$ cat config.mk
export PLATFORM = asap7
export DESIGN_NAME = cube_face_shader
export DESIGN_NICKNAME = d
export VERILOG_FILES = /design/src/rtl/cube_face_shader.sv
export SDC_FILE = /design/constraint.sdc
export NUM_CORES = 1
export LEC_CHECK = 0
export ABC_AREA = 1
export CORE_AREA = 1 1 18.7 20.7
export CORNER = BC
export DETAILED_ROUTE_END_ITERATION = 6
export DIE_AREA = 0 0 19.7 21.7
export DONT_BUFFER_PORTS = 1
export HOLD_SLACK_MARGIN = 10.0
export PLACE_DENSITY = 0.48
export SYNTH_ARGS = -nofsm -noshare
export SYNTH_HDL_FRONTEND = slang
export SYNTH_SLANG_ARGS = --single-unit
$ cat constraint.sdc
# times in ps, capacitances in fF
create_clock -name i_clk -period 525 [get_ports i_clk]
set_input_delay 105 -clock i_clk [delete_from_list [all_inputs] [get_ports i_clk]]
set_output_delay 105 -clock i_clk [all_outputs]
set_load 2 [all_outputs]
$ cat src/rtl/cube_face_shader.sv
`default_nettype none
// ============================================================================
// Module   : cube_face_shader
// Purpose  : Pixel stage behind the pyramid cube generators. Resolves the
//            per-cube face hits of the current pixel into one 24-bit RGB
//            colour, tracks which cubes have had their top face visited,
//            counts visited cubes and flags level completion.
//            Two-cycle latency, no stall: every clock advances the pipeline.
// Ports    : i_clk            pixel clock
//            i_reset          asynchronous, active-high reset
//            i_frame_start    1-cycle pulse on the first pixel of a frame
//            i_pixel_valid    face inputs valid this cycle
//            i_left_face      left-face hit, bit i = cube i
//            i_right_face     right-face hit, bit i = cube i
//            i_top_face       top quadrant hits, [4i+3:4i] = cube i
//            i_passage        per-cube passage level (rising edge = visit)
//            i_level_reset    1-cycle pulse, clears all visit state
//            o_rgb            pixel colour (2 cycles after the inputs)
//            o_rgb_valid      i_pixel_valid delayed by 2 cycles
//            o_visited_cnt    number of visited cubes
//            o_level_complete sticky, set once every cube is visited
// Config   : define CUBE_FLASH_EN to make the top faces flash between the
//            two top colours every FLASH_FRAMES frames after completion.
// Revision : 1.0 - initial release
// ============================================================================
module cube_face_shader #(
  parameter int          N_CUBES   = 28,
  parameter logic [23:0] COL_LEFT  = 24'h4A6F8C,
  parameter logic [23:0] COL_RIGHT = 24'h1E2F3C,
  parameter logic [23:0] COL_TOP0  = 24'hC8C8C8,
  parameter logic [23:0] COL_TOP1  = 24'hE0B020,
  parameter logic [23:0] COL_BG    = 24'h000000
`ifdef CUBE_FLASH_EN
  ,
  parameter int          FLASH_FRAMES = 8
`endif
) (
  input  logic                   i_clk,
  input  logic                   i_reset,
  input  logic                   i_frame_start,
  input  logic                   i_pixel_valid,
  input  logic [N_CUBES-1:0]     i_left_face,
  input  logic [N_CUBES-1:0]     i_right_face,
  input  logic [4*N_CUBES-1:0]   i_top_face,
  input  logic [N_CUBES-1:0]     i_passage,
  input  logic                   i_level_reset,
  output logic [23:0]            o_rgb,
  output logic                   o_rgb_valid,
  output logic [5:0]             o_visited_cnt,
  output logic                   o_level_complete
);

  localparam int         c_IDX_W      = 6;
  localparam logic [1:0] c_FACE_NONE  = 2'd0;
  localparam logic [1:0] c_FACE_LEFT  = 2'd1;
  localparam logic [1:0] c_FACE_RIGHT = 2'd2;
  localparam logic [1:0] c_FACE_TOP   = 2'd3;

  // --------------------------------------------------------------------------
  // Stage 1: hit resolution
  // --------------------------------------------------------------------------
  logic [N_CUBES-1:0] w_top_hit;
  logic [N_CUBES-1:0] w_any_hit;

  genvar gi;
  generate
    for (gi = 0; gi < N_CUBES; gi++) begin : g_hit
      assign w_top_hit[gi] = |i_top_face[4*gi +: 4];
      assign w_any_hit[gi] = i_left_face[gi] | i_right_face[gi] | w_top_hit[gi];
    end
  endgenerate

  logic [1:0]         w_face;
  logic [c_IDX_W-1:0] w_idx;

  // Scan from the highest index down so the lowest hit cube is the last
  // assignment and therefore wins on shared edges.
  always_comb begin
    w_face = c_FACE_NONE;
    w_idx  = '0;
    for (int i = N_CUBES - 1; i >= 0; i--) begin
      if (w_any_hit[i]) begin
        w_idx = c_IDX_W'(i);
        if (w_top_hit[i])        w_face = c_FACE_TOP;
        else if (i_left_face[i]) w_face = c_FACE_LEFT;
        else                     w_face = c_FACE_RIGHT;
      end
    end
  end

  logic [1:0]         r_s1_face;
  logic [c_IDX_W-1:0] r_s1_idx;
  logic               r_s1_valid;

  always_ff @(posedge i_clk or posedge i_reset) begin
    if (i_reset) begin
      r_s1_face  <= c_FACE_NONE;
      r_s1_idx   <= '0;
      r_s1_valid <= 1'b0;
    end else begin
      r_s1_face  <= w_face;
      r_s1_idx   <= w_idx;
      r_s1_valid <= i_pixel_valid;
    end
  end

  // --------------------------------------------------------------------------
  // Visit tracking
  // --------------------------------------------------------------------------
  logic [N_CUBES-1:0] r_passage_d;
  logic [N_CUBES-1:0] r_pending;
  logic [N_CUBES-1:0] r_visited;
  logic [5:0]         r_visited_cnt;
  logic               r_level_complete;

  logic [N_CUBES-1:0] w_rise;
  logic [N_CUBES-1:0] w_new_visits;
  logic [6:0]         w_new_cnt;
  logic [6:0]         w_sum;
  logic [5:0]         w_cnt_next;

  assign w_rise       = i_passage & ~r_passage_d;
  assign w_new_visits = r_pending & ~r_visited;

  always_comb begin
    w_new_cnt = '0;
    for (int i = 0; i < N_CUBES; i++) begin
      w_new_cnt = w_new_cnt + 7'(w_new_visits[i]);
    end
  end

  assign w_sum      = {1'b0, r_visited_cnt} + w_new_cnt;
  assign w_cnt_next = (w_sum > 7'(N_CUBES)) ? 6'(N_CUBES) : w_sum[5:0];

  // The passage history keeps tracking through level_reset so that a
  // passage held high across the reset cannot re-trigger a visit.
  always_ff @(posedge i_clk or posedge i_reset) begin
    if (i_reset) r_passage_d <= '0;
    else         r_passage_d <= i_passage;
  end

  // Visits accumulate in r_pending and are only committed on frame_start so
  // the top colours never change part way through a frame. An edge in the
  // frame_start cycle itself is carried into the next frame.
  always_ff @(posedge i_clk or posedge i_reset) begin
    if (i_reset) begin
      r_pending        <= '0;
      r_visited        <= '0;
      r_visited_cnt    <= '0;
      r_level_complete <= 1'b0;
    end else if (i_level_reset) begin
      r_pending        <= '0;
      r_visited        <= '0;
      r_visited_cnt    <= '0;
      r_level_complete <= 1'b0;
    end else begin
      if (i_frame_start) begin
        r_visited     <= r_visited | r_pending;
        r_pending     <= w_rise;
        r_visited_cnt <= w_cnt_next;
      end else begin
        r_pending     <= r_pending | w_rise;
      end
      r_level_complete <= r_level_complete | (r_visited_cnt == 6'(N_CUBES));
    end
  end

  // --------------------------------------------------------------------------
  // Top colour after completion
  // --------------------------------------------------------------------------
  logic [23:0] w_top_done;

`ifdef CUBE_FLASH_EN
  localparam int c_FLASH_W = (FLASH_FRAMES > 1) ? $clog2(FLASH_FRAMES) : 1;

  logic [c_FLASH_W-1:0] r_flash_cnt;
  logic                 r_flash_phase;

  // Phase 0 shows COL_TOP1 so the flash starts on the visited colour.
  always_ff @(posedge i_clk or posedge i_reset) begin
    if (i_reset) begin
      r_flash_cnt   <= '0;
      r_flash_phase <= 1'b0;
    end else if (i_level_reset) begin
      r_flash_cnt   <= '0;
      r_flash_phase <= 1'b0;
    end else if (i_frame_start && r_level_complete) begin
      if (r_flash_cnt == c_FLASH_W'(FLASH_FRAMES - 1)) begin
        r_flash_cnt   <= '0;
        r_flash_phase <= ~r_flash_phase;
      end else begin
        r_flash_cnt   <= r_flash_cnt + 1'b1;
      end
    end
  end

  assign w_top_done = r_flash_phase ? COL_TOP0 : COL_TOP1;
`else
  assign w_top_done = COL_TOP1;
`endif

  // --------------------------------------------------------------------------
  // Stage 2: colour lookup
  // --------------------------------------------------------------------------
  logic [63:0] w_visited_ext;
  logic [23:0] w_colour;
  logic [23:0] r_rgb;
  logic        r_rgb_valid;

  // Widened so the 6-bit cube index always addresses a real bit.
  assign w_visited_ext = {{(64 - N_CUBES){1'b0}}, r_visited};

  always_comb begin
    w_colour = COL_BG;
    case (r_s1_face)
      c_FACE_LEFT:  w_colour = COL_LEFT;
      c_FACE_RIGHT: w_colour = COL_RIGHT;
      c_FACE_TOP: begin
        if (r_level_complete)              w_colour = w_top_done;
        else if (w_visited_ext[r_s1_idx])  w_colour = COL_TOP1;
        else                               w_colour = COL_TOP0;
      end
      default:      w_colour = COL_BG;
    endcase
  end

  always_ff @(posedge i_clk or posedge i_reset) begin
    if (i_reset) begin
      r_rgb       <= '0;
      r_rgb_valid <= 1'b0;
    end else begin
      r_rgb       <= w_colour;
      r_rgb_valid <= r_s1_valid;
    end
  end

  assign o_rgb            = r_rgb;
  assign o_rgb_valid      = r_rgb_valid;
  assign o_visited_cnt    = r_visited_cnt;
  assign o_level_complete = r_level_complete;

endmodule
`default_nettype wire

$ cat asap7_excerpts/config.mk
# From asap7/config.mk (excerpt)
# The design's config.mk overrides what is set with ?=.
export DONT_USE_CELLS          = *x1p*_ASAP7* *xp*_ASAP7*
export DONT_USE_CELLS          += SDF* ICG*
export IO_PLACER_H             ?= M4
export IO_PLACER_V             ?= M5
export PLACE_DENSITY ?= 0.60
export MIN_ROUTING_LAYER       ?= M2
export MIN_CLK_ROUTING_LAYER   ?= M4
export MAX_ROUTING_LAYER       ?= M7
$ cat asap7_excerpts/tech.lef
# From asap7/lef/asap7_tech_1x_201209.lef (excerpt)
LAYER M1
  TYPE ROUTING ;
  DIRECTION VERTICAL ;
  PITCH 0.036 ;
  WIDTH 0.018 ;
END M1
LAYER M2
  TYPE ROUTING ;
  DIRECTION HORIZONTAL ;
  WIDTH 0.018 ;
  PITCH 0.045 0.036 ;
END M2
LAYER M3
  TYPE ROUTING ;
  DIRECTION VERTICAL ;
  PITCH 0.036 ;
  WIDTH 0.018 ;
END M3
LAYER M4
  TYPE ROUTING ;
  DIRECTION HORIZONTAL ;
  PITCH 0.048 ;
  WIDTH 0.024 ;
END M4
LAYER M5
  TYPE ROUTING ;
  DIRECTION VERTICAL ;
  PITCH 0.048 ;
  WIDTH 0.024 ;
END M5
LAYER M6
  TYPE ROUTING ;
  DIRECTION HORIZONTAL ;
  PITCH 0.064 ;
  WIDTH 0.032 ;
END M6
LAYER M7
  TYPE ROUTING ;
  DIRECTION VERTICAL ;
  PITCH 0.064 ;
  WIDTH 0.032 ;
  TYPE ROUTING ;
  DIRECTION VERTICAL ;
END M7
# From asap7/lef/asap7sc7p5t_28_R_1x_220121a.lef (excerpt)
SITE asap7sc7p5t
  CLASS CORE ;
  SIZE 0.054 BY 0.270 ;
END asap7sc7p5t
$ cat asap7_excerpts/setRC.tcl
# From asap7/setRC.tcl (excerpt)
# Resistance in kohm and capacitance in fF, per um of wire. Final timing uses extracted values instead.
set_layer_rc -layer M2 -resistance 4.62311E-02 -capacitance 1.84542E-01
set_layer_rc -layer M3 -resistance 3.63251E-02 -capacitance 1.53955E-01
set_layer_rc -layer M4 -resistance 2.03083E-02 -capacitance 1.89434E-01
set_layer_rc -layer M5 -resistance 1.93005E-02 -capacitance 1.71593E-01
set_layer_rc -layer M6 -resistance 1.18619E-02 -capacitance 1.76146E-01
set_layer_rc -layer M7 -resistance 1.25311E-02 -capacitance 1.47030E-01
set_wire_rc -signal -resistance 3.23151E-02 -capacitance 1.73323E-01
set_wire_rc -clock -resistance 5.13971E-02 -capacitance 1.44549E-01
$ cat asap7_excerpts/cells.lib
/* An excerpt, not the whole library; the values are those that the flow read. Cells: for some kinds
   of gate, the type with the most instances after synthesis of run 1. It also covers part of the
   worst setup path after layout of run 1. Delay tables are given for some arcs of that path, cut to
   the rows and columns near its slews and loads. Where several tables fit an arc's edges, the
   slowest sets its delay; tables that set no delay on this path are left out. Units and nominal
   conditions, the same in each file, are given once. Everything else is left out. */
/* asap7/lib/NLDM/asap7sc7p5t_AO_RVT_FF_nldm_211120.lib.gz */
library (asap7sc7p5t_AO_RVT_FF_nldm_211120) {
  delay_model : table_lookup;
  capacitive_load_unit (1,ff);
  leakage_power_unit : "1pW";
  time_unit : "1ps";
  voltage_unit : "1V";
  nom_temperature : 0;
  nom_voltage : 0.77;
  operating_conditions (PVT_0P77V_0C) {
    process : 1;
    temperature : 0;
    voltage : 0.77;
  }
  lu_table_template (delay_template_7x7_x1) {
    variable_1 : input_net_transition;
    variable_2 : total_output_net_capacitance;
  }
  cell (AO21x1_ASAP7_75t_R) {
    area : 0.08748;
    pin (Y) {
      direction : output;
      function : "(A1 * A2) + (B)";
      timing () {
        related_pin : "A1";
        timing_sense : positive_unate;
        timing_type : combinational;
        cell_fall (delay_template_7x7_x1) {
          index_1 ("20, 40");
          index_2 ("0.72, 1.44, 2.88");
          values ( \
            "18.6259, 20.8265, 24.6215", \
            "22.8343, 25.0844, 28.9883" \
          );
        }
      }
    }
    pin (A1) {
      direction : input;
      capacitance : 0.620008;
      rise_capacitance : 0.620008;
      fall_capacitance : 0.611597;
    }
    pin (A2) {
      direction : input;
      capacitance : 0.634173;
      rise_capacitance : 0.634173;
      fall_capacitance : 0.634001;
    }
    pin (B) {
      direction : input;
      capacitance : 0.634463;
      rise_capacitance : 0.626818;
      fall_capacitance : 0.634463;
    }
  }
}
/* asap7/lib/NLDM/asap7sc7p5t_INVBUF_RVT_FF_nldm_220122.lib.gz */
library (asap7sc7p5t_INVBUF_RVT_FF_nldm_211120) {
  lu_table_template (delay_template_7x7_x1) {
    variable_1 : input_net_transition;
    variable_2 : total_output_net_capacitance;
  }
  cell (INVx1_ASAP7_75t_R) {
    area : 0.04374;
    leakage_power () {
      value : 32.6162;
    }
    pin (Y) {
      direction : output;
      function : "!A";
      timing () {
        related_pin : "A";
        timing_sense : negative_unate;
        timing_type : combinational;
        cell_rise (delay_template_7x7_x1) {
          index_1 ("10, 20, 40");
          index_2 ("1.44, 2.88");
          values ( \
            "8.77241, 12.5882", \
            "11.5546, 16.0743", \
            "15.3862, 21.4407" \
          );
        }
      }
    }
    pin (A) {
      direction : input;
      capacitance : 0.683716;
      rise_capacitance : 0.683678;
      fall_capacitance : 0.683716;
    }
  }
}
/* asap7/lib/NLDM/asap7sc7p5t_OA_RVT_FF_nldm_211120.lib.gz */
library (asap7sc7p5t_OA_RVT_FF_nldm_211120) {
  lu_table_template (delay_template_7x7_x1) {
    variable_1 : input_net_transition;
    variable_2 : total_output_net_capacitance;
  }
  cell (OAI21x1_ASAP7_75t_R) {
    area : 0.11664;
    pin (Y) {
      direction : output;
      function : "(!A1 * !A2) + (!B)";
      timing () {
        related_pin : "B";
        timing_sense : negative_unate;
        timing_type : combinational;
        when : "(!A1 * A2)";
        cell_rise (delay_template_7x7_x1) {
          index_1 ("10, 20");
          index_2 ("0.72, 1.44");
          values ( \
            "5.77036, 7.0775", \
            "7.50921, 9.28714" \
          );
        }
      }
    }
    pin (A1) {
      direction : input;
      capacitance : 1.23921;
      rise_capacitance : 1.23921;
      fall_capacitance : 1.22492;
    }
    pin (A2) {
      direction : input;
      capacitance : 1.07892;
      rise_capacitance : 1.07761;
      fall_capacitance : 1.07892;
    }
    pin (B) {
      direction : input;
      capacitance : 1.37889;
      rise_capacitance : 1.37827;
      fall_capacitance : 1.37889;
    }
  }
}
/* asap7/lib/NLDM/asap7sc7p5t_SIMPLE_RVT_FF_nldm_211120.lib.gz */
library (asap7sc7p5t_SIMPLE_RVT_FF_nldm_250407) {
  lu_table_template (delay_template_7x7) {
    variable_1 : input_net_transition;
    variable_2 : total_output_net_capacitance;
  }
  cell (AND2x2_ASAP7_75t_R) {
    area : 0.08748;
    cell_leakage_power : 91.3895;
    leakage_power () {
      value : 91.3895;
    }
    pin (Y) {
      direction : output;
      function : "(A * B)";
    }
    pin (A) {
      direction : input;
      capacitance : 0.565527;
      rise_capacitance : 0.565527;
      fall_capacitance : 0.554236;
    }
    pin (B) {
      direction : input;
      capacitance : 0.577011;
      rise_capacitance : 0.576139;
      fall_capacitance : 0.577011;
    }
  }
  cell (FAx1_ASAP7_75t_R) {
    area : 0.20412;
    pin (CON) {
      direction : output;
      function : "(!A * !B) + (!A * !CI) + (!B * !CI)";
      timing () {
        related_pin : "B";
        timing_sense : negative_unate;
        timing_type : combinational;
        when : "(!A * CI)";
        cell_rise (delay_template_7x7) {
          index_1 ("10, 20");
          index_2 ("0.72, 1.44, 2.88");
          values ( \
            "16.3148, 20.2073, 27.7432", \
            "19.2649, 23.1567, 30.7468" \
          );
        }
      }
      timing () {
        related_pin : "CI";
        timing_sense : negative_unate;
        timing_type : combinational;
        when : "(A * !B)";
        cell_fall (delay_template_7x7) {
          index_1 ("10, 20, 40");
          index_2 ("1.44, 2.88");
          values ( \
            "15.5025, 21.48", \
            "18.5059, 24.4997", \
            "23.4233, 30.4684" \
          );
        }
      }
    }
    pin (SN) {
      direction : output;
      function : "(A * B * !CI) + (A * !B * CI) + (!A * B * CI) + (!A * !B * !CI)";
    }
    pin (A) {
      direction : input;
      capacitance : 2.04328;
      rise_capacitance : 2.04328;
      fall_capacitance : 2.0414;
    }
    pin (B) {
      direction : input;
      capacitance : 2.24198;
      rise_capacitance : 2.23871;
      fall_capacitance : 2.24198;
    }
    pin (CI) {
      direction : input;
      capacitance : 1.65129;
      rise_capacitance : 1.64904;
      fall_capacitance : 1.65129;
    }
  }
  cell (NOR3x1_ASAP7_75t_R) {
    area : 0.16038;
    pin (Y) {
      direction : output;
      function : "(!A * !B * !C)";
      timing () {
        related_pin : "A";
        timing_sense : negative_unate;
        timing_type : combinational;
        cell_fall (delay_template_7x7) {
          index_1 ("20, 40");
          index_2 ("2.88, 5.76");
          values ( \
            "16.6124, 23.555", \
            "21.1635, 29.624" \
          );
        }
      }
    }
    pin (A) {
      direction : input;
      capacitance : 1.43523;
      rise_capacitance : 1.43523;
      fall_capacitance : 1.43052;
    }
    pin (B) {
      direction : input;
      capacitance : 1.39649;
      rise_capacitance : 1.34722;
      fall_capacitance : 1.39649;
    }
    pin (C) {
      direction : input;
      capacitance : 1.3572;
      rise_capacitance : 1.30257;
      fall_capacitance : 1.3572;
    }
  }
}
/* asap7/lib/NLDM/asap7sc7p5t_SEQ_RVT_FF_nldm_220123.lib */
library (asap7sc7p5t_SEQ_RVT_FF_nldm_220123) {
  lu_table_template (delay_template_7x7) {
    variable_1 : input_net_transition;
    variable_2 : total_output_net_capacitance;
  }
  cell (DFFASRHQNx1_ASAP7_75t_R) {
    area : 0.37908;
    leakage_power () {
      value : 190.671;
    }
    pin (QN) {
      direction : output;
      function : "IQN";
      timing () {
        related_pin : "CLK";
        timing_sense : non_unate;
        timing_type : rising_edge;
        cell_fall (delay_template_7x7) {
          index_1 ("20, 40");
          index_2 ("1.44, 2.88");
          values ( \
            "44.7739, 51.0991", \
            "48.9207, 55.2367" \
          );
        }
      }
    }
    pin (CLK) {
      direction : input;
      capacitance : 0.503152;
      rise_capacitance : 0.503152;
      fall_capacitance : 0.502958;
    }
    pin (D) {
      direction : input;
      capacitance : 0.623429;
      rise_capacitance : 0.623429;
      fall_capacitance : 0.620511;
    }
    pin (RESETN) {
      direction : input;
      capacitance : 0.802909;
      rise_capacitance : 0.802909;
      fall_capacitance : 0.800303;
    }
    pin (SETN) {
      direction : input;
      capacitance : 1.16446;
      rise_capacitance : 1.16211;
      fall_capacitance : 1.16446;
    }
    ff (IQN,IQNN) {
      clear : "!SETN";
      clocked_on : "CLK";
      next_state : "!D";
      preset : "!RESETN";
    }
  }
}
* Yosys cells after proc, flatten, opt, wreduce, memory -nomap -nowiden
Cells that the tools add are included.
Storage, ports and cells: flip-flop bits (word level) 125, output and inout bits 32, input port bits 201, logic and storage cells 261
Cells by class: bitwise gates (word level) 63, $lt $le $gt $ge 2, $add $sub $neg 28, equality and inequality tests 4, reductions and logical operators 29, mux-type cells 125
Operators by type and width (count):
- $mux W6 | 30
- $mux W2 | 84
- $add A7 B1 Y7 | 21
- $mux W28 | 4
- $reduce_or A4 Y1 | 28
- $pmux W24 S3 | 1
- $or A1 B1 Y1 | 57
- $and A28 B28 Y28 | 2
- $not A28 Y28 | 2
- $or A28 B28 Y28 | 2
- $mux W22 | 2
- $add A6 B1 Y7 | 1
- $add A6 B7 Y7 | 1
- $gt A7 B5 Y1 const B | 1
- $lt A6 B7 Y1 const B | 1
- $add A5 B1 Y6 | 1
- $bmux W1 S6 | 1
- $eq A6 B5 Y1 const B | 1
- $add A4 B1 Y5 | 1
- $mux W5 | 1
- $add A3 B1 Y4 | 1
- $eq A2 B2 Y1 const B | 2
- $add A2 B1 Y3 | 1
- $add A1 B1 Y2 | 1
- other kinds (3) | 4

* Depth between registers and ports, before layout
Gate-level depths: netlist of run 1.
word-level depth 34, mapped depth 30, mapped depth without buffers 30

* Worst setup path after synthesis of run 1
OpenSTA, ideal clock, no wires.
path type reg-to-reg, start point reg r_visited[2], end point reg r_visited_cnt[4], in the netlist o_visited_cnt[4], path buffers 0, clock period less this slack 584.0 ps, arrival time 568.6 ps, data required time 509.6 ps, slack -59.0 ps, library setup time 15.4 ps, cell stages (with the launch flop) 26, path through DFFASRHQNx1 > INVx1 > NOR2x1 > FAx1 > INVx1 > FAx1 > INVx1 > FAx1 > INVx1 > FAx1 > INVx1 > FAx1 > INVx1 > FAx1 > INVx1 > FAx1 > FAx1 > FAx1 > INVx1 > FAx1 > FAx1 > INVx1 > FAx1 > NOR3x1 > AO21x1 > OAI21x1
Between the ends: word-level cells in the longest chain between the ends 33
Ends and longest elaborated chain:
- start: declaration | RTL line 112 | logic [N_CUBES-1:0] r_visited;
- start signal: assignment | RTL line 158 | r_visited <= r_visited | r_pending;
- $not A28 Y28 (*) | RTL line 123 | assign w_new_visits = r_pending & ~r_visited;
- $and A28 B28 Y28 (*) | RTL line 123
- $add A2 B1 Y3 (*) | RTL line 128 | w_new_cnt = w_new_cnt + 7'(w_new_visits[i]);
- $add A3 B1 Y4 (*) | RTL line 128
- $add A4 B1 Y5 (*) | RTL line 128
- $add A5 B1 Y6 (*) | RTL line 128
- $add A6 B1 Y7 (*) | RTL line 128
- $add A7 B1 Y7 (*) (21 in a row) | RTL line 128
- $add A6 B7 Y7 (*) | RTL line 132 | assign w_sum = {1'b0, r_visited_cnt} + w_new_cnt;
- $gt A7 B5 Y1 | RTL line 133 | assign w_cnt_next = (w_sum > 7'(N_CUBES)) ? 6'(N_CUBES) : w_sum[5:0];
- $mux W6 (*) | RTL line 133
- $mux W6 (*) | RTL line 157 | if (i_frame_start) begin
- $mux W6 (*) | RTL line 151 | end else if (i_level_reset) begin
- end signal: assignment | RTL line 160 | r_visited_cnt <= w_cnt_next;
- end: declaration | RTL line 113 | logic [5:0] r_visited_cnt;
Mark *: on every way between the ends. The rest lies on a longest branch, timed or not. The select of a mux whose other input is x is not followed. A chain may end at the register's enable or synchronous reset.

* Worst setup path after layout of run 1
start point reg r_visited[6], end point reg r_visited_cnt[2], in the netlist o_visited_cnt[2]
Between the ends: word-level cells in the longest chain between the ends 29
Ends and longest elaborated chain (RTL line):
- $not A28 Y28 (*) | 123
- $and A28 B28 Y28 (*) | 123
- $add A6 B1 Y7 (*) | 128
- $add A7 B1 Y7 (*) (21 in a row) | 128
- $add A6 B7 Y7 (*) | 132
- $gt A7 B5 Y1 | 133
- $mux W6 (*) | 133
- $mux W6 (*) | 157
- $mux W6 (*) | 151
Marks and branches as above.

* Cells and area after synthesis of run 1, for the excerpt's cell types
Instances and area:
- INVx1 | count 253, area 11.066 um^2
- DFFASRHQNx1 | count 109, area 41.320 um^2
- AND2x2 | count 75, area 6.561 um^2
- AO21x1 | count 74, area 6.474 um^2
- OAI21x1 | count 27, area 3.149 um^2
- FAx1 | count 26, area 5.307 um^2
- NOR3x1 | count 1, area 0.160 um^2
- other types (30) | count 279, area 27.862 um^2
- total | count 844, area 101.900 um^2

* Cell delays on the worst setup path of the routed design of run 1
Extracted parasitics: loads include the wires, and delays are computed at the effective capacitance, not at the whole load.
Launch: path type reg-to-reg, launch clock arrival 50.9 ps
Arc by arc:
- DFFASRHQNx1 | timing arc CLK to QN, edges rise to fall, wire delay to the input 0.0 ps, input slew 24.9 ps, load capacitance 1.44 fF, cell delay 45.8 ps, output arrival 96.7 ps
- INVx1 | timing arc A to Y, edges fall to rise, wire delay to the input 0.1 ps, input slew 19.0 ps, load capacitance 1.95 fF, cell delay 12.8 ps, output arrival 109.6 ps
- NOR2x1 | timing arc B to Y, edges rise to fall, wire delay to the input 0.2 ps, input slew 16.6 ps, load capacitance 1.71 fF, cell delay 11.3 ps, output arrival 121.1 ps
- FAx1 | timing arc CI to CON, edges fall to rise, wire delay to the input 0.1 ps, input slew 15.8 ps, load capacitance 1.90 fF, cell delay 23.0 ps, output arrival 144.2 ps
- FAx1 | timing arc CON to SN, edges rise to fall, wire delay to the input 0.0 ps, input slew 36.9 ps, load capacitance 0.73 fF, cell delay 13.4 ps, output arrival 157.6 ps
- INVx1 | timing arc A to Y, edges fall to rise, wire delay to the input 0.1 ps, input slew 20.6 ps, load capacitance 2.09 fF, cell delay 13.7 ps, output arrival 171.3 ps
- FAx1 | timing arc A to CON, edges rise to fall, wire delay to the input 0.1 ps, input slew 17.7 ps, load capacitance 2.29 fF, cell delay 20.4 ps, output arrival 191.9 ps
- FAx1 | timing arc CON to SN, edges fall to rise, wire delay to the input 0.0 ps, input slew 31.5 ps, load capacitance 0.90 fF, cell delay 16.0 ps, output arrival 207.9 ps
- INVx1 | timing arc A to Y, edges rise to fall, wire delay to the input 0.1 ps, input slew 28.4 ps, load capacitance 2.30 fF, cell delay 14.2 ps, output arrival 222.1 ps
- FAx1 | timing arc B to CON, edges fall to rise, wire delay to the input 0.1 ps, input slew 18.2 ps, load capacitance 0.72 fF, cell delay 18.7 ps, output arrival 241.0 ps
- FAx1 | timing arc CON to SN, edges rise to fall, wire delay to the input 0.0 ps, input slew 26.4 ps, load capacitance 0.72 fF, cell delay 11.9 ps, output arrival 252.9 ps
- INVx1 | timing arc A to Y, edges fall to rise, wire delay to the input 0.0 ps, input slew 20.3 ps, load capacitance 2.27 fF, cell delay 14.2 ps, output arrival 267.1 ps
- [6 not listed]
- INVx1 | timing arc A to Y, edges rise to fall, wire delay to the input 0.1 ps, input slew 25.8 ps, load capacitance 1.68 fF, cell delay 11.7 ps, output arrival 400.1 ps
- FAx1 | timing arc CI to CON, edges fall to rise, wire delay to the input 0.1 ps, input slew 14.6 ps, load capacitance 1.67 fF, cell delay 21.4 ps, output arrival 421.7 ps
- FAx1 | timing arc CI to CON, edges rise to fall, wire delay to the input 0.1 ps, input slew 35.0 ps, load capacitance 1.69 fF, cell delay 23.3 ps, output arrival 445.1 ps
- FAx1 | timing arc CI to CON, edges fall to rise, wire delay to the input 0.1 ps, input slew 30.4 ps, load capacitance 0.80 fF, cell delay 21.1 ps, output arrival 466.2 ps
- INVx1 | timing arc A to Y, edges rise to fall, wire delay to the input 0.1 ps, input slew 30.2 ps, load capacitance 2.08 fF, cell delay 13.7 ps, output arrival 480.0 ps
- FAx1 | timing arc A to CON, edges fall to rise, wire delay to the input 0.1 ps, input slew 17.6 ps, load capacitance 2.09 fF, cell delay 24.5 ps, output arrival 504.6 ps
- FAx1 | timing arc A to CON, edges rise to fall, wire delay to the input 0.1 ps, input slew 39.8 ps, load capacitance 0.74 fF, cell delay 17.0 ps, output arrival 521.7 ps
- INVx1 | timing arc A to Y, edges fall to rise, wire delay to the input 0.0 ps, input slew 22.4 ps, load capacitance 2.30 fF, cell delay 14.7 ps, output arrival 536.5 ps
- FAx1 | timing arc B to SN, edges rise to rise, wire delay to the input 0.2 ps, input slew 19.2 ps, load capacitance 1.49 fF, cell delay 37.7 ps, output arrival 574.3 ps
- NOR3x1 | timing arc A to Y, edges rise to fall, wire delay to the input 0.1 ps, input slew 38.5 ps, load capacitance 3.14 fF, cell delay 21.5 ps, output arrival 595.9 ps
- AO21x1 | timing arc A1 to Y, edges fall to fall, wire delay to the input 0.1 ps, input slew 27.6 ps, load capacitance 1.41 fF, cell delay 22.3 ps, output arrival 618.3 ps
- OAI21x1 | timing arc B to Y, edges fall to rise, wire delay to the input 0.1 ps, input slew 10.9 ps, load capacitance 0.68 fF, cell delay 5.8 ps, output arrival 624.2 ps
At the end point: arrival time 624.2 ps, data required time 562.0 ps, slack -62.2 ps

==> results of run 1 <==
metal layers:
layer / up-vias / GRT usage [%]
M7: - / 0
M6: 0 / 0
M5: 0 / 3.58
M4: 140 / 2.76
M3: 418 / 10.9
M2: 3587 / 12.7
M1: 2671 / -
path summary, 6_finish.rpt:
path,startpoint,slack (ps),end,depth (start not counted)
worst max-delay path,r_visited[6]$_DFFE_PP0P_,-62,o_visited_cnt[2]$_DFFE_PP0P_,25
worst min-delay path,r_s1_valid$_DFF_PP0_,32,o_rgb_valid$_DFF_PP0_,1
worst max register to register,r_visited[6]$_DFFE_PP0P_,-62,o_visited_cnt[2]$_DFFE_PP0P_,25
worst min register to register,r_s1_valid$_DFF_PP0_,32,o_rgb_valid$_DFF_PP0_,1
max in group asynchronous,i_reset,344,r_visited[20]$_DFFE_PP0P_,2
min in group asynchronous,i_reset,52,r_s1_valid$_DFF_PP0_,1
sequential cells by signal, indices dropped and copies added, names as in the netlist:
signal and flops:
o_level_complete 1, o_rgb 10, o_rgb_valid 1, o_visited_cnt 5, r_passage_d 28, r_pending 28
r_s1_face 2, r_s1_idx 5, r_s1_valid 1, r_visited 28
logic make-up after synthesis:
family	Yosys count	synth area share, %
other	2	0.0858
adder cells (fa/ha/maj)	26	5.21
buffers and inverters	286	13.2
AND/OR/NAND/NOR	228	20.6
AO/OA/AOI/OAI	184	19.0
flip-flops	109	40.5
XOR/XNOR	9	1.42
cell usage in the layout, fill, tap and decap left out, types with 2 or more instances in the layout:
cell / count
BUFx3: 26
XNOR2x2: 2
AND3x1: 34
OA21x2: 12
AOI211x1: 2
NAND3x1: 2
TIELOx1: 4
NAND2x1: 20
OR5x1: 4
OR3x1: 3
XOR2x2: 7
NOR2x2: 3
AO21x1: 74
DFFASRHQNx1: 109
TIEHIx1: 109
BUFx4: 9
AO32x1: 34
AOI21x1: 24
INVx2: 2
NOR2x1: 61
OR2x2: 4
OA211x2: 8
INVx1: 252
OR4x1: 7
INVx4: 3
FAx1: 26
AO221x1: 2
BUFx2: 2
OAI21x1: 27
AND4x1: 6
AND2x2: 75
NAND2x2: 3
repair_timing:
| item | 4_1_cts | 5_1_grt |
|---|---|---|
| endpoints found under the setup margin | 5 | 5 |
| pin swaps | 12 | 7 |
| setup buffers | 2 | 1 |
synthesized netlist by cell type, types with 8 or more instances:
cell	instances	area share [%]
NAND2x1	20	1.7
AO32x1	34	3.9
FAx1	26	5.2
OAI21x1	27	3.1
INVx1	253	11
AND3x1	34	2.9
OA21x2	12	1.2
BUFx2	31	2.2
DFFASRHQNx1	109	41
AND2x2	75	6.4
OA211x2	8	0.92
AO21x1	74	6.4
AOI21x1	24	2.7
NOR2x1	61	5.2
area by class of cell:
| type | count | area [µm²] |
|---|---|---|
| tie cells | 113 | 4.94 |
| fillers | 1752 | 230 |
| well taps | 144 | 4.20 |
| flip-flops and latches | 109 | 41.3 |
| clock inverters | 4 | 0.583 |
| repair buffers | 27 | 2.42 |
| multi-input cells | 447 | 47.0 |
| inverters | 255 | 11.2 |
| clock buffers | 12 | 1.24 |
critical path, cell delays in order, from the launching register on:
cell	delay (ps)
DFFASRHQNx1	46
INVx1	13
NOR2x1	11
FAx1	36
INVx1	14
FAx1	36
INVx1	14
FAx1	31
INVx1	14
FAx1	30
INVx1	13
FAx1	30
INVx1	14
FAx1	34
INVx1	12
FAx1	21
FAx1	23
FAx1	21
INVx1	14
FAx1	24
FAx1	17
INVx1	15
FAx1	38
NOR3x1	22
AO21x1	22
OAI21x1	6
power groups by stage:
stage,logic [mW],registers [mW],clock network [mW]
after floorplan,0.291,0.256,0
after global placement,0.354,0.257,0
after detailed placement,0.355,0.257,0
after CTS,0.353,0.250,0.172
after global routing,0.372,0.252,0.179
final,0.351,0.251,0.167
==> results.toml, run 1 <==
[global_route]
grt_max_degree = 88
grt_usage_pct = 6.02
grt_overflow = 0
grt_pass1_wl_mm = 3.31
grt_pass1_vias = 6727

[power_and_ir_drop]
p_int_mw = 0.456
totalPowerFinal_mw = 0.768
pwr-share-seq_pct = 32.6
powerDensity_mw_per_mm2 = 6800
power.leakage_nw = 55.1
switching_share_pct = 40.6
clkPwrFrac_pct = 21.7
combPwrFrac_pct = 45.7
switchingPower_mw = 0.312
peakVddDrop_uv = 3880

[clock_network]
hold_buffers = 0
cts_tree = "built"
cts_repair_resize_count = 0
clk_pin_slew_ps = 25
clock-sinks = 109
htree_num_levels = 3
cts_made_buffers = 9
clk_latency_ps = 51
cts_root_buf = "BUFx4"
clock_path_buffers = 2

[route]
m4WireLength_um = 224
drt-total-wl_mm = 2.11
m2_length_um = 776
drc_errors = 0
via_count = 6816
drt_iter0_drc = 129
via_per_inst = 6.14
dr.max_layer_used = "M5"
dr.pass1.iters = 3
ant_nets = 0
wl_per_cell_um = 1.90
wl_m3_um = 913

[floorplan]
die_h_um = 21.7
core_um2 = 343
start_util_pct = 29.7
fp-row-count = 72
dieArea_um2 = 427
fp.dieW_um = 19.7
pin_count = 233

[final_layout]
final_core_util_pct = 32.9
stdcell_area_um2 = 113
diodes = 0
area_delta_synth_final_pct = 10.8
fin_nets = 1189
layoutNonFillerInstCount = 1111
drive_above_1_share_pct = 17.0

[timing]
fin_ws_ps = -62.2
worstMarginPinSlew_ps = 263
tns_ps = -298
maxSlewViolCount = 0
finalCritPeriodShare_pct = 112
final_hold_viol_count = 0
setup_viol = 5
fmax_ghz = 1.70
fin_worst_skew_ps = 4.39
slew_headroom_pct = 17.9
hold_slack_ps = 31.6
finalCriticalPeriod_ps = 587
rsz0062_at_grt = "true"

[worst_setup_path]
crit_fanout = 5
cp-end-kind = "flop"
worstSetupPathType = "reg2reg"
cp-start-kind = "flop"
required_ps = 562
cp.arrival_ps = 624

[hold_path]
min_path_type = "reg2reg"

[logic_synthesis]
yosysSeqAreaShare_pct = 40.5
netlist_area_um2 = 102
yosys.cell_types.count = 37
synth_seq_cells = 109
ys.flop_type = "DFFASRHQNx1"
ys.warnings.count = 1
synth-async-reset-ratio_pct = 100
postSynthCellCount = 844
syn_avg_cell_area_um2 = 0.121

[placed_design]
post-place-cells = 1092
pre_cts_ws_ps = -71.3
place_congestion = 0.576
io_buffers = 0
placed_area_um2 = 111
hpwl_mm = 1.72

[run]
drv_cap = 0

[run_status]
failed_checks = "negative setup slack"
status = "complete, but fails checks"
(Power assumes the default switching activity.)
==> run 2: changes to the inputs <==
--- a/config.mk
+++ b/config.mk
@@ -12,7 +12,6 @@
 export DIE_AREA = 0 0 19.7 21.7
 export DONT_BUFFER_PORTS = 1
 export HOLD_SLACK_MARGIN = 10.0
-export PLACE_DENSITY = 0.48
 export SYNTH_ARGS = -nofsm -noshare
 export SYNTH_HDL_FRONTEND = slang
 export SYNTH_SLANG_ARGS = --single-unit
==> run 2 against run 1 <==
The flow still finishes with violations (negative setup slack). Clock-buffer cell count did not move. Sequential share of layout area rose by 0.30 points. Register-to-register slack got worse by 10 ps. Die area did not move. Critical path type unchanged.
==> results.toml, run 2 (synthesized netlist as in run 1, its figures left out) <==
[worst_setup_path]
worstSetupPathType = "reg2reg"
critPathSlowestCell = "DFFASRHQNx1"
cp-end-kind = "flop"
cp-start-kind = "flop"
critPathMaxStageDelay_ps = 45
crit_top_cell = "FAx1"
required_ps = 561
crit_fanout = 5
cp.arrival_ps = 634

[run_status]
failed_checks = "negative setup slack"
status = "complete, but fails checks"

[timing]
final_hold_viol_count = 0
finalCriticalPeriod_ps = 598
maxSlewViolCount = 0
finalCritPeriodShare_pct = 114
fin_worst_skew_ps = 3.74
fmax_ghz = 1.67
hold_slack_ps = 30.6
slew_headroom_pct = 46.5
tns_ps = -345
fin_ws_ps = -72.7
setup_viol = 5
worstMarginPinSlew_ps = 171
rsz0062_at_grt = "true"

[clock_network]
clk_pin_slew_ps = 22
clock-sinks = 109
cts_made_buffers = 9
cts_repair_resize_count = 0
clock_path_buffers = 2
cts_tree = "built"
cts_root_buf = "BUFx4"
clk_latency_ps = 51
htree_num_levels = 3

[global_route]
grt_pass1_vias = 6804
grt_usage_pct = 6.02
grt_pass1_wl_mm = 3.30
grt_overflow = 0
grt_max_degree = 110

[placed_design]
hpwl_mm = 1.72
io_buffers = 0
place_congestion = 0.565

[route]
via_per_inst = 6.14
drc_errors = 0
m2_length_um = 670
ant_nets = 0
drt_iter0_drc = 144
wl_per_cell_um = 1.87
dr.pass1.iters = 4
via_count = 6765
drt-total-wl_mm = 2.06
wl_m3_um = 938
m4WireLength_um = 269

[power_and_ir_drop]
totalPowerFinal_mw = 0.751
powerDensity_mw_per_mm2 = 6700
switchingPower_mw = 0.302
p_int_mw = 0.449
pwr-share-seq_pct = 33.3
clkPwrFrac_pct = 21.9
peakVddDrop_uv = 3840
combPwrFrac_pct = 44.8
power.leakage_nw = 54.2
switching_share_pct = 40.2

[final_layout]
diodes = 0
area_delta_synth_final_pct = 9.93
reg_top3 = "r_passage_d (28), r_pending (28), r_visited (28)"
drive_above_1_share_pct = 16.2
fill_cells = 1701
layout_commonest_cell = "INVx1"
layout_common_cells = "INVx1 (252), DFFASRHQNx1 (109), TIEHIx1 (109)"
fin_nets = 1181

[hold_path]
min_path_type = "reg2reg"

[floorplan]
pin_count = 233
fp.dieW_um = 19.7
start_util_pct = 29.7
core_um2 = 343
die_h_um = 21.7
dieArea_um2 = 427
fp-row-count = 72

[run]
drv_cap = 0
==> run 2: cell count changes in the layout (fill, tap and decap cells not counted), sizes merged <==
cell     before  now
CKINVDC       1    0
BUF          39   31
==> run 2: final timing paths <==
path	cells after the start	to	start	slack, ps
worst min-delay path	1	o_rgb_valid$_DFF_PP0_	r_s1_valid$_DFF_PP0_	31
worst max register to register	25	o_visited_cnt[4]$_DFFE_PP0P_	r_visited[2]$_DFFE_PP0P_	-73
worst max-delay path	25	o_visited_cnt[4]$_DFFE_PP0P_	r_visited[2]$_DFFE_PP0P_	-73
min in group asynchronous	2	o_rgb_valid$_DFF_PP0_	i_reset	68
worst min register to register	1	o_rgb_valid$_DFF_PP0_	r_s1_valid$_DFF_PP0_	31
max in group asynchronous	2	r_pending[13]$_DFF_PP0_	i_reset	408
==> run 2: what timing repair did <==
item	in CTS	in global routing
pin swaps	11	4
setup buffers	2	1
hold buffers	0	0
endpoints found under the setup margin	5	5
==> run 2: critical path: cells and delay by family, from the launching register on <==
family,cells,cell delay [ps]
AND/OR/NAND/NOR,2,34
adder cells (fa/ha/maj),12,350
buffers and inverters,9,124
AO/OA/AOI/OAI,2,28
flip-flops,1,45
==> run 2: per-layer routing <==
layer  part of all wire (%)  vias to the layer above  GRT usage [%]
M3                       45                      418           11.4
M7                        0                        -              0
M1                        -                     2654              -
M5                      8.9                        0           3.52
M6                        0                        0              0
M4                       13                      141           3.47
M2                       32                     3552           11.5
==> run 2: power groups by stage <==
stage / Sequential [mW] / Clock (mW) / Combinational (mW)
final: 0.250 / 0.164 / 0.337
after global routing: 0.251 / 0.175 / 0.358
after CTS: 0.250 / 0.167 / 0.340
after detailed placement: 0.257 / 0 / 0.341
after global placement: 0.257 / 0 / 0.338
after floorplan: 0.256 / 0 / 0.291
==> run 2: layout make-up <==
class	instances	area, µm²	area share [%]
Tap cell	144	4.20	3.75
Multi-Input combinational cell	447	47.0	42.0
Inverter	255	11.2	10.0
Tie cell	113	4.94	4.41
Clock inverter	3	0.248	0.221
Timing Repair Buffer	19	1.72	1.54
Clock buffer	12	1.34	1.20
Sequential cell	109	41.3	36.9
==> run 2: metrics by stage <==
step | util (%) | cell area (µm²) | std cells | setup slack, ps
6_report | 32.6 | 112 | 1102 | -72.7
3_3_place_gp | 32.1 | 110 | 1084 | -66.4
5_1_grt | 32.6 | 112 | 1102 | -101
2_1_floorplan | - | 107 | 955 | -55.5
4_1_cts | 32.6 | 112 | 1101 | -75.7
3_5_place_dp | 32.1 | 110 | 1084 | -80.4
